--- src/rtl/decode_stage.sv ---
// decode_stage -- pipelined MIPS32 decode stage.
//
// Buffers fetched {pc, inst} pairs in a DEPTH-entry FIFO, decodes the FIFO
// head and presents the decoded fields in a registered output stage. Both
// sides use valid/ready handshakes. Up to DEPTH+1 instructions can be in
// flight (FIFO plus output register), and order is strictly preserved.
//
// Ports:
//   clk, rst              rising-edge clock, synchronous active-high reset
//   flush                 drop everything buffered and the output stage
//   in_valid/in_ready     fetch handshake; in_pc / in_inst are the payload
//   out_valid/out_ready   execute handshake
//   out_pc, out_inst      passthrough of the decoded instruction
//   out_inst_type         2'b00 R, 2'b01 I, 2'b10 J
//   out_op_code, out_funct, out_rs, out_rt, out_rd, out_shamt
//                         instruction fields (funct/rd/shamt are 0 for non-R)
//   out_imm               extended immediate, shift amount or jump target
//   out_wreg              destination register, 0 = no writeback
//   out_illegal           opcode is not in the supported set
//   count                 FIFO occupancy, excluding the output register
module decode_stage #(
  parameter int W     = 32,
  parameter int DEPTH = 2,
  parameter int CNT_W = $clog2(DEPTH) + 1
) (
  input  logic             clk,
  input  logic             rst,
  input  logic             flush,
  input  logic             in_valid,
  output logic             in_ready,
  input  logic [W-1:0]     in_pc,
  input  logic [W-1:0]     in_inst,
  output logic             out_valid,
  input  logic             out_ready,
  output logic [W-1:0]     out_pc,
  output logic [W-1:0]     out_inst,
  output logic [1:0]       out_inst_type,
  output logic [5:0]       out_op_code,
  output logic [5:0]       out_funct,
  output logic [4:0]       out_rs,
  output logic [4:0]       out_rt,
  output logic [4:0]       out_rd,
  output logic [4:0]       out_shamt,
  output logic [W-1:0]     out_imm,
  output logic [4:0]       out_wreg,
  output logic             out_illegal,
  output logic [CNT_W-1:0] count
);

  localparam int PTR_W = $clog2(DEPTH);

  localparam logic [1:0] TYPE_R = 2'b00;
  localparam logic [1:0] TYPE_I = 2'b01;
  localparam logic [1:0] TYPE_J = 2'b10;

  localparam logic [5:0] OP_RTYPE = 6'b000000;
  localparam logic [5:0] OP_J     = 6'b000010;
  localparam logic [5:0] OP_JAL   = 6'b000011;
  localparam logic [5:0] OP_LUI   = 6'b001111;

  localparam logic [5:0] FN_SLL = 6'b000000;
  localparam logic [5:0] FN_SRL = 6'b000010;
  localparam logic [5:0] FN_SRA = 6'b000011;
  localparam logic [5:0] FN_JR  = 6'b001000;

  // ---------------------------------------------------------------------
  // FIFO storage and control
  // ---------------------------------------------------------------------
  logic [2*W-1:0]   mem [DEPTH];
  logic [PTR_W-1:0] wr_ptr;
  logic [PTR_W-1:0] rd_ptr;
  logic             push;
  logic             pop;

  assign in_ready = (count != CNT_W'(DEPTH));
  assign push     = in_valid & in_ready & ~flush;
  // The output register can take a new entry when it is empty or when its
  // current entry is being consumed this cycle.
  assign pop      = (count != '0) & (~out_valid | out_ready) & ~flush;

  // NOTE: the storage array carries no reset; only pointers and count define
  // which entries are meaningful, so clearing the data would buy nothing.
  always_ff @(posedge clk) begin
    if (push) begin
      mem[wr_ptr] <= {in_pc, in_inst};
    end
  end

  // NOTE: all sequential state uses non-blocking assignments so every
  // register samples pre-edge values regardless of block ordering.
  always_ff @(posedge clk) begin
    if (rst || flush) begin
      wr_ptr <= '0;
      rd_ptr <= '0;
      count  <= '0;
    end else begin
      // DEPTH is a power of two, so pointer overflow is the modulo wrap.
      if (push) wr_ptr <= wr_ptr + PTR_W'(1);
      if (pop)  rd_ptr <= rd_ptr + PTR_W'(1);
      count <= count + CNT_W'(push) - CNT_W'(pop);
    end
  end

  // ---------------------------------------------------------------------
  // Decode of the FIFO head
  // ---------------------------------------------------------------------
  logic [W-1:0] head_pc;
  logic [W-1:0] head_inst;
  logic [W-1:0] pcp4;
  logic [5:0]   op;
  logic [5:0]   fn;
  logic [W-1:0] sext;
  logic [W-1:0] zext;

  logic [1:0]   d_type;
  logic [5:0]   d_funct;
  logic [4:0]   d_rd;
  logic [4:0]   d_shamt;
  logic [W-1:0] d_imm;
  logic [4:0]   d_wreg;
  logic         d_illegal;

  assign head_pc   = mem[rd_ptr][2*W-1:W];
  assign head_inst = mem[rd_ptr][W-1:0];
  assign pcp4      = head_pc + W'(4);
  assign op        = head_inst[31:26];
  assign fn        = head_inst[5:0];
  assign sext      = {{16{head_inst[15]}}, head_inst[15:0]};
  assign zext      = {16'h0000, head_inst[15:0]};

  // NOTE: every output of this block is given a default first, so no path
  // through the case statement can leave a value unassigned (no latches).
  always_comb begin
    d_type    = TYPE_I;
    d_funct   = '0;
    d_rd      = '0;
    d_shamt   = '0;
    d_imm     = '0;
    d_wreg    = '0;
    d_illegal = 1'b0;
    case (op)
      OP_RTYPE: begin
        d_type  = TYPE_R;
        d_funct = fn;
        d_rd    = head_inst[15:11];
        d_shamt = head_inst[10:6];
        if (fn == FN_SLL || fn == FN_SRL || fn == FN_SRA) begin
          d_imm = W'(head_inst[10:6]);
        end
        // JR only redirects control flow; it has no register result.
        d_wreg = (fn == FN_JR) ? 5'd0 : head_inst[15:11];
      end
      OP_J, OP_JAL: begin
        d_type = TYPE_J;
        d_imm  = {pcp4[W-1:W-4], head_inst[25:0], 2'b00};
        d_wreg = (op == OP_JAL) ? 5'd31 : 5'd0;
      end
      // Branches and REGIMM: signed offset, no writeback.
      6'b000001, 6'b000100, 6'b000101, 6'b000110, 6'b000111: begin
        d_imm = sext;
      end
      // ADDI, ADDIU, SLTI, SLTIU and the loads write rt.
      6'b001000, 6'b001001, 6'b001010, 6'b001011,
      6'b100000, 6'b100001, 6'b100011, 6'b100100, 6'b100101: begin
        d_imm  = sext;
        d_wreg = head_inst[20:16];
      end
      // ANDI, ORI, XORI are logical and take a zero-extended operand.
      6'b001100, 6'b001101, 6'b001110: begin
        d_imm  = zext;
        d_wreg = head_inst[20:16];
      end
      OP_LUI: begin
        d_imm  = {head_inst[15:0], 16'h0000};
        d_wreg = head_inst[20:16];
      end
      // Stores: signed offset, no writeback.
      6'b101000, 6'b101001, 6'b101011: begin
        d_imm = sext;
      end
      default: begin
        d_illegal = 1'b1;
      end
    endcase
  end

  // ---------------------------------------------------------------------
  // Output register
  // ---------------------------------------------------------------------
  always_ff @(posedge clk) begin
    if (rst) begin
      out_valid     <= 1'b0;
      out_pc        <= '0;
      out_inst      <= '0;
      out_inst_type <= '0;
      out_op_code   <= '0;
      out_funct     <= '0;
      out_rs        <= '0;
      out_rt        <= '0;
      out_rd        <= '0;
      out_shamt     <= '0;
      out_imm       <= '0;
      out_wreg      <= '0;
      out_illegal   <= 1'b0;
    end else if (flush) begin
      // Fields may go stale after a flush; only out_valid matters.
      out_valid <= 1'b0;
    end else if (pop) begin
      out_valid     <= 1'b1;
      out_pc        <= head_pc;
      out_inst      <= head_inst;
      out_inst_type <= d_type;
      out_op_code   <= op;
      out_funct     <= d_funct;
      out_rs        <= head_inst[25:21];
      out_rt        <= head_inst[20:16];
      out_rd        <= d_rd;
      out_shamt     <= d_shamt;
      out_imm       <= d_imm;
      out_wreg      <= d_wreg;
      out_illegal   <= d_illegal;
    end else if (out_ready) begin
      // Consumed with nothing behind it: drop valid, hold the fields.
      out_valid <= 1'b0;
    end
  end

endmodule
--- config.mk ---
export PLATFORM = asap7
export DESIGN_NAME = decode_stage
export DESIGN_NICKNAME = d
export VERILOG_FILES = /design/src/rtl/decode_stage.sv
export SDC_FILE = /design/constraint.sdc
export NUM_CORES = 1
export LEC_CHECK = 0
export ABC_AREA = 0
export BUFFER_PORTS_ARGS = -buffer_cell BUFx4_ASAP7_75t_R
export CAP_MARGIN = 15
export CORE_AREA = 1 1 25.9 16.2
export CORNER = TC
export CTS_CLUSTER_DIAMETER = 5
export DETAILED_ROUTE_END_ITERATION = 8
export DIE_AREA = 0 0 26.9 17.2
export MAX_ROUTING_LAYER = M5
export PLACE_DENSITY = 0.81
export SKIP_CTS_REPAIR_TIMING = 1
export SYNTH_ARGS = -nofsm -noshare
export SYNTH_HDL_FRONTEND = slang
export SYNTH_SLANG_ARGS = --single-unit
export TNS_END_PERCENT = 1
--- constraint.sdc ---
# times in ps, capacitances in fF
create_clock -name clk -period 310 [get_ports clk]
set_clock_uncertainty 15 [all_clocks]
set_input_delay 15.5 -clock clk [delete_from_list [all_inputs] [get_ports clk]]
set_output_delay 15.5 -clock clk [all_outputs]
set_load 10 [all_outputs]
* Word level (Yosys, flattened, before mapping)
Memory sizes are Yosys's and may differ from the RTL's. A register that Yosys moved wholly into a read port is not among the register bits.
Cells that the tools add are included.
W data, S select, Z words.
** Operators by class
- Add/subtract/negate cells :: 5
- Equal/unequal tests :: 27
- Mux-type cells :: 16
- Bitwise logic cells :: 7
- Reduce and logical (&&, ||, !) cells :: 14
** Operators by type and width (number)
- $pmux W32 S5 :: 1
- $eq A6 B4 Y1 const B :: 9
- $eq A6 B6 Y1 const B :: 8
- $add A32 B3 Y32 const B :: 1
- $mux W5 :: 5
- $eq A6 B2 Y1 const B :: 4
- $eq A6 B3 Y1 const B :: 4
- $reduce_or A24 Y1 :: 1
- $reduce_or A17 Y1 :: 1
- $pmux W5 S3 :: 1
- $reduce_or A13 Y1 :: 1
- $logic_not A6 Y1 :: 2
- $mux W1 :: 7
- $eq A6 B1 Y1 const B :: 1
- $mux W6 :: 1
- $and A1 B1 Y1 :: 4
- $pmux W2 S2 :: 1
- $reduce_bool A2 Y1 :: 2
- $reduce_or A2 Y1 :: 2
- $logic_or A1 B1 Y1 :: 3
- $reduce_or A3 Y1 :: 1
- $add A1 B1 Y1 const B :: 2
- $add A2 B1 Y2 :: 1
- $ne A2 B2 Y1 const B :: 1
- 4 further kinds :: 5
** Word-level totals
- Bits in registers :: 141
- Bits in writable memories :: 128
- Input port bits :: 69
- Logic and storage cells :: 86
- Memories :: 1
** Memories
- mem :: words 2, width 64, rd ports 1, clocked after memory_dff 1, wr ports 1, RTL line 69 : logic [2*W-1:0] mem [DEPTH];

* Longest topological paths before layout
- Depth after elaboration :: 6
- Depth in mapped cells :: 9
- Mapped depth without buffers :: 6

* Worst setup path before layout
No wires, ideal clock.
- Kind :: register to register
- Start :: register count[1]
- End :: memory mem[0][43] (netlist bit)
- Setup time :: 20.0 ps
- Arrival :: 335.7 ps
- Required time :: 275.0 ps
- Setup slack :: -60.7 ps
- Cell stages (with the launch flop) :: 7
- Clock period less this slack :: 370.7 ps
- Cells stage by stage :: DFFHQNx1 -> INVx1 -> NAND2x1 -> AND4x1 -> BUFx2 -> BUFx2 -> AO21x1
** On the way
- Cells in the longest elaborated chain, start to end :: 5
** RTL lines
- start: declaration :: RTL line 47 : output logic [CNT_W-1:0] count
- start signal: assignment :: RTL line 100 : count <= count + CNT_W'(push) - CNT_W'(pop);
- $ne A2 B2 Y1 :: RTL line 75 : assign in_ready = (count != CNT_W'(DEPTH));
- via in_ready :: RTL line 30 : output logic in_ready,
- $and A1 B1 Y1 (2 in a row) :: RTL line 76 : assign push = in_valid & in_ready & ~flush;
- $mux W1 :: RTL line 84 : if (push) begin
- $mux W1 (not written as such) :: RTL line 85 : mem[wr_ptr] <= {in_pc, in_inst};
- end: declaration :: RTL line 69
The timed path passes the listed nets, and every way through them passes these cells.

==> results.json <==
{
  "outcome": "finished with violations",
  "violations": "hold timing, setup timing",
  "post-place-cells": 1575,
  "rows": 56,
  "max-cap-violations": 0,
  "hold_ws_ps": -58.6,
  "synthArstFlopShare": 0,
  "hold_class": "input port to register",
  "ir_worst_vdd_v": 0.00590,
  "clkPwrFrac": 0.359,
  "critPathCaptureType": "register",
  "cts_sinks": 254,
  "synthCells": 1256,
  "dr_wl_m3_um": 1990,
  "min_from": "out_ready",
  "fp.coreArea_um2": 376,
  "grt_max_degree": 71,
  "clk_path_buf_depth": 3,
  "synth_cell_type_count": 38,
  "cp_max_fo": 9,
  "tritoncts": "built",
  "ys_ff_latch": 254,
  "track_usage": 0.134,
  "syn-num-nets": 1325,
  "multiInputGateArea_um2": 77.4,
  "wl_um": 4450,
  "die_w_um": 26.9,
  "yosys_warnings": 1,
  "htreeDepth": 1,
  "port_buffers": 208,
  "whs_path_depth": 3,
  "regArea_um2": 74.1,
  "worstPathRequired_ps": 383,
  "first_global_vias": 11000,
  "synth.cell_area_um2": 165,
  "final_util": 0.616,
  "initial_core_util": 0.440,
  "seqPwrFrac": 0.402,
  "final_nets": 1893,
  "min_period_ps": 356,
  "worstPathArrival_ps": 428,
  "worst-r2r-setup-slack_ps": -46,
  "synth.avg_cell_area_um2": 0.132,
  "diodes": 0,
  "area_growth_pct": 40.1,
  "vias": 14000,
  "path_clk_slew_ps": 15,
  "vias_per_cell": 7.13,
  "grt_pass1_wl_um": 6100,
  "crit_type": "register to register",
  "power_density_mw_per_mm2": 14200,
  "intPower_uw": 2270,
  "grt-ovfl-total": 0,
  "pin_count": 209,
  "layout_setup_ws_ps": -45.6,
  "setup_viol": 56,
  "rsz0062_at_grt": "true",
  "drtIter0Drc": 411,
  "cts_buffers": 27,
  "fin_tns_setup_ps": -1689,
  "timing.final.crit_share": 1.15,
  "die_area_um2": 463,
  "finalHoldViolCount": 65,
  "chipHeight_um": 17.2,
  "synthFlopType": "DFFHQNx1",
  "r2r_cells": 7,
  "drt_pass1_iterations": 4,
  "p_sw_uw": 1010,
  "drv_slew": 0,
  "instances_no_fill": 1956,
  "gp_congestion": 0.675,
  "comb_power_share": 0.240,
  "r2r-end": "out_imm[28]$_SDFFE_PP0P_",
  "wl_m2_um": 1730,
  "relSlewSlack": 0.277,
  "seq_area_frac_synth": 0.448,
  "switching_share": 0.308,
  "n_fill_cell": 1741,
  "root_buffer": "BUFx8",
  "max_freq_mhz": 2810,
  "clk_latency_ps": 100,
  "worst_hold_path.endpoint": "out_valid$_SDFFE_PP0P_",
  "leakagePower_uw": 0.234,
  "route.detailed.drc": 0,
  "dp_hpwl_um": 3060,
  "start_kind": "register",
  "ant_nets": 0,
  "drive_gt1_frac": 0.514,
  "wl_m4_um": 560,
  "wl_per_cell_um": 2.27,
  "worst_pin_slew_ps": 231
}
## cell type report
type / instances / share of cell area
clock inverters: 18 / 0.0215
clock buffers: 31 / 0.0385
repair buffers: 643 / 0.245
inverters: 140 / 0.0266
multi-input cells: 758 / 0.335
well taps: 112 / 0.0141
flip-flops and latches: 254 / 0.320
## cell families (layout without fill, tap and decap cells)
| kind of cell | count (synthesis) | in the layout | synth area share |
|---|---|---|---|
| XOR/XNOR | 6 | 6 | 0.00591 |
| flip-flops | 254 | 254 | 0.448 |
| AND/OR/NAND/NOR | 350 | 351 | 0.191 |
| AO/OA/AOI/OAI | 400 | 401 | 0.268 |
| buffers and inverters | 246 | 832 | 0.0866 |
## layout by cell type (no fill, tap or decap), types with 3 or more instances in the layout
cell            n
XNOR2x2         5
OA211x2        54
CKINVDCx6p67    4
DFFHQNx1      253
OA22x2         25
BUFx16f        24
BUFx4         208
AOI221x1       11
OR2x2          46
AND3x1          4
AOI211x1       25
AND5x1          3
AOI21x1        25
BUFx8           3
INVx5           3
OAI21x1         4
AND2x2         70
AO32x1          6
NAND2x1        32
NAND3x1         3
AND2x4          3
AO21x1        186
OR4x1          11
AO221x1         3
BUFx10          6
OAI22x1        16
BUFx3          76
NOR2x1        147
OR3x1          16
AND4x1          3
AO21x2          7
BUFx2         328
OR5x1           6
OA21x2         36
BUFx6f         27
INVx1         138
## power groups by stage
stage	clock, uW	sequential, uW	combinational (uW)
after floorplan	0	1330	512
after global placement	0	1340	678
after detailed placement	0	1340	686
after CTS	1180	1310	689
after global routing	1210	1320	810
final	1170	1320	785
## cells in the mapped netlist (all sizes together), types with 25 or more instances
master | count | share of area
AND2 | 72 | 0.038
AO21 | 192 | 0.10
AOI21 | 25 | 0.018
AOI211 | 25 | 0.026
BUF | 106 | 0.049
DFFHQN | 254 | 0.45
INV | 140 | 0.037
NAND2 | 33 | 0.017
NOR2 | 147 | 0.078
OA21 | 36 | 0.022
OA211 | 54 | 0.038
OA22 | 25 | 0.022
OR2 | 47 | 0.025
## stage by stage
stage	setup WS, ps	power [uW]	cell area [um^2]
5_1_grt	-48.8	3350	231
3_3_place_gp	-28.9	2020	193
2_1_floorplan	-19.2	1840	166
3_5_place_dp	-35.1	2020	193
4_1_cts	-46.0	3180	207
6_report	-45.6	3280	231
## routing by layer
layer	vias up	global-route usage	part of all wire
M1	5330	-	-
M2	7337	0.258	0.39
M3	1077	0.176	0.45
M4	212	0.0468	0.13
M5	0	0.0282	0.036
M6	0	-	0
M7	-	-	0
## how the worst max path moves through the flow
stage                         from                        to  slack [ps]
final                     register  out_imm[28]$_SDFFE_PP0P_         -46
after floorplan           register  out_imm[31]$_SDFFE_PP0P_         -19
after global placement    register  out_imm[11]$_SDFFE_PP0P_         -29
after detailed placement  register   out_imm[9]$_SDFFE_PP0P_         -35
after global routing      register  out_imm[28]$_SDFFE_PP0P_         -49
after CTS                 register  out_imm[12]$_SDFFE_PP0P_         -46
## flip-flops by register name, summed over array words and instances (netlist names), named ones only
name / flops
out_inst: 32
out_wreg: 5
wr_ptr: 1
out_valid: 1
count: 2
rd_ptr: 1
out_funct: 6
out_inst_type: 2
out_shamt: 5
mem: 128
out_illegal: 1
out_imm: 32
out_rd: 5
out_pc: 32
## worst max-delay path, cell delays in order, from the launching register on
cell	delay [ps]
DFFHQNx2	70
BUFx6f	29
OR5x1	47
OA21x2	19
OR5x1	59
OR3x1	39
OA211x2	40
OA21x2	24
Note: power is estimated with default switching activity, not from simulation.
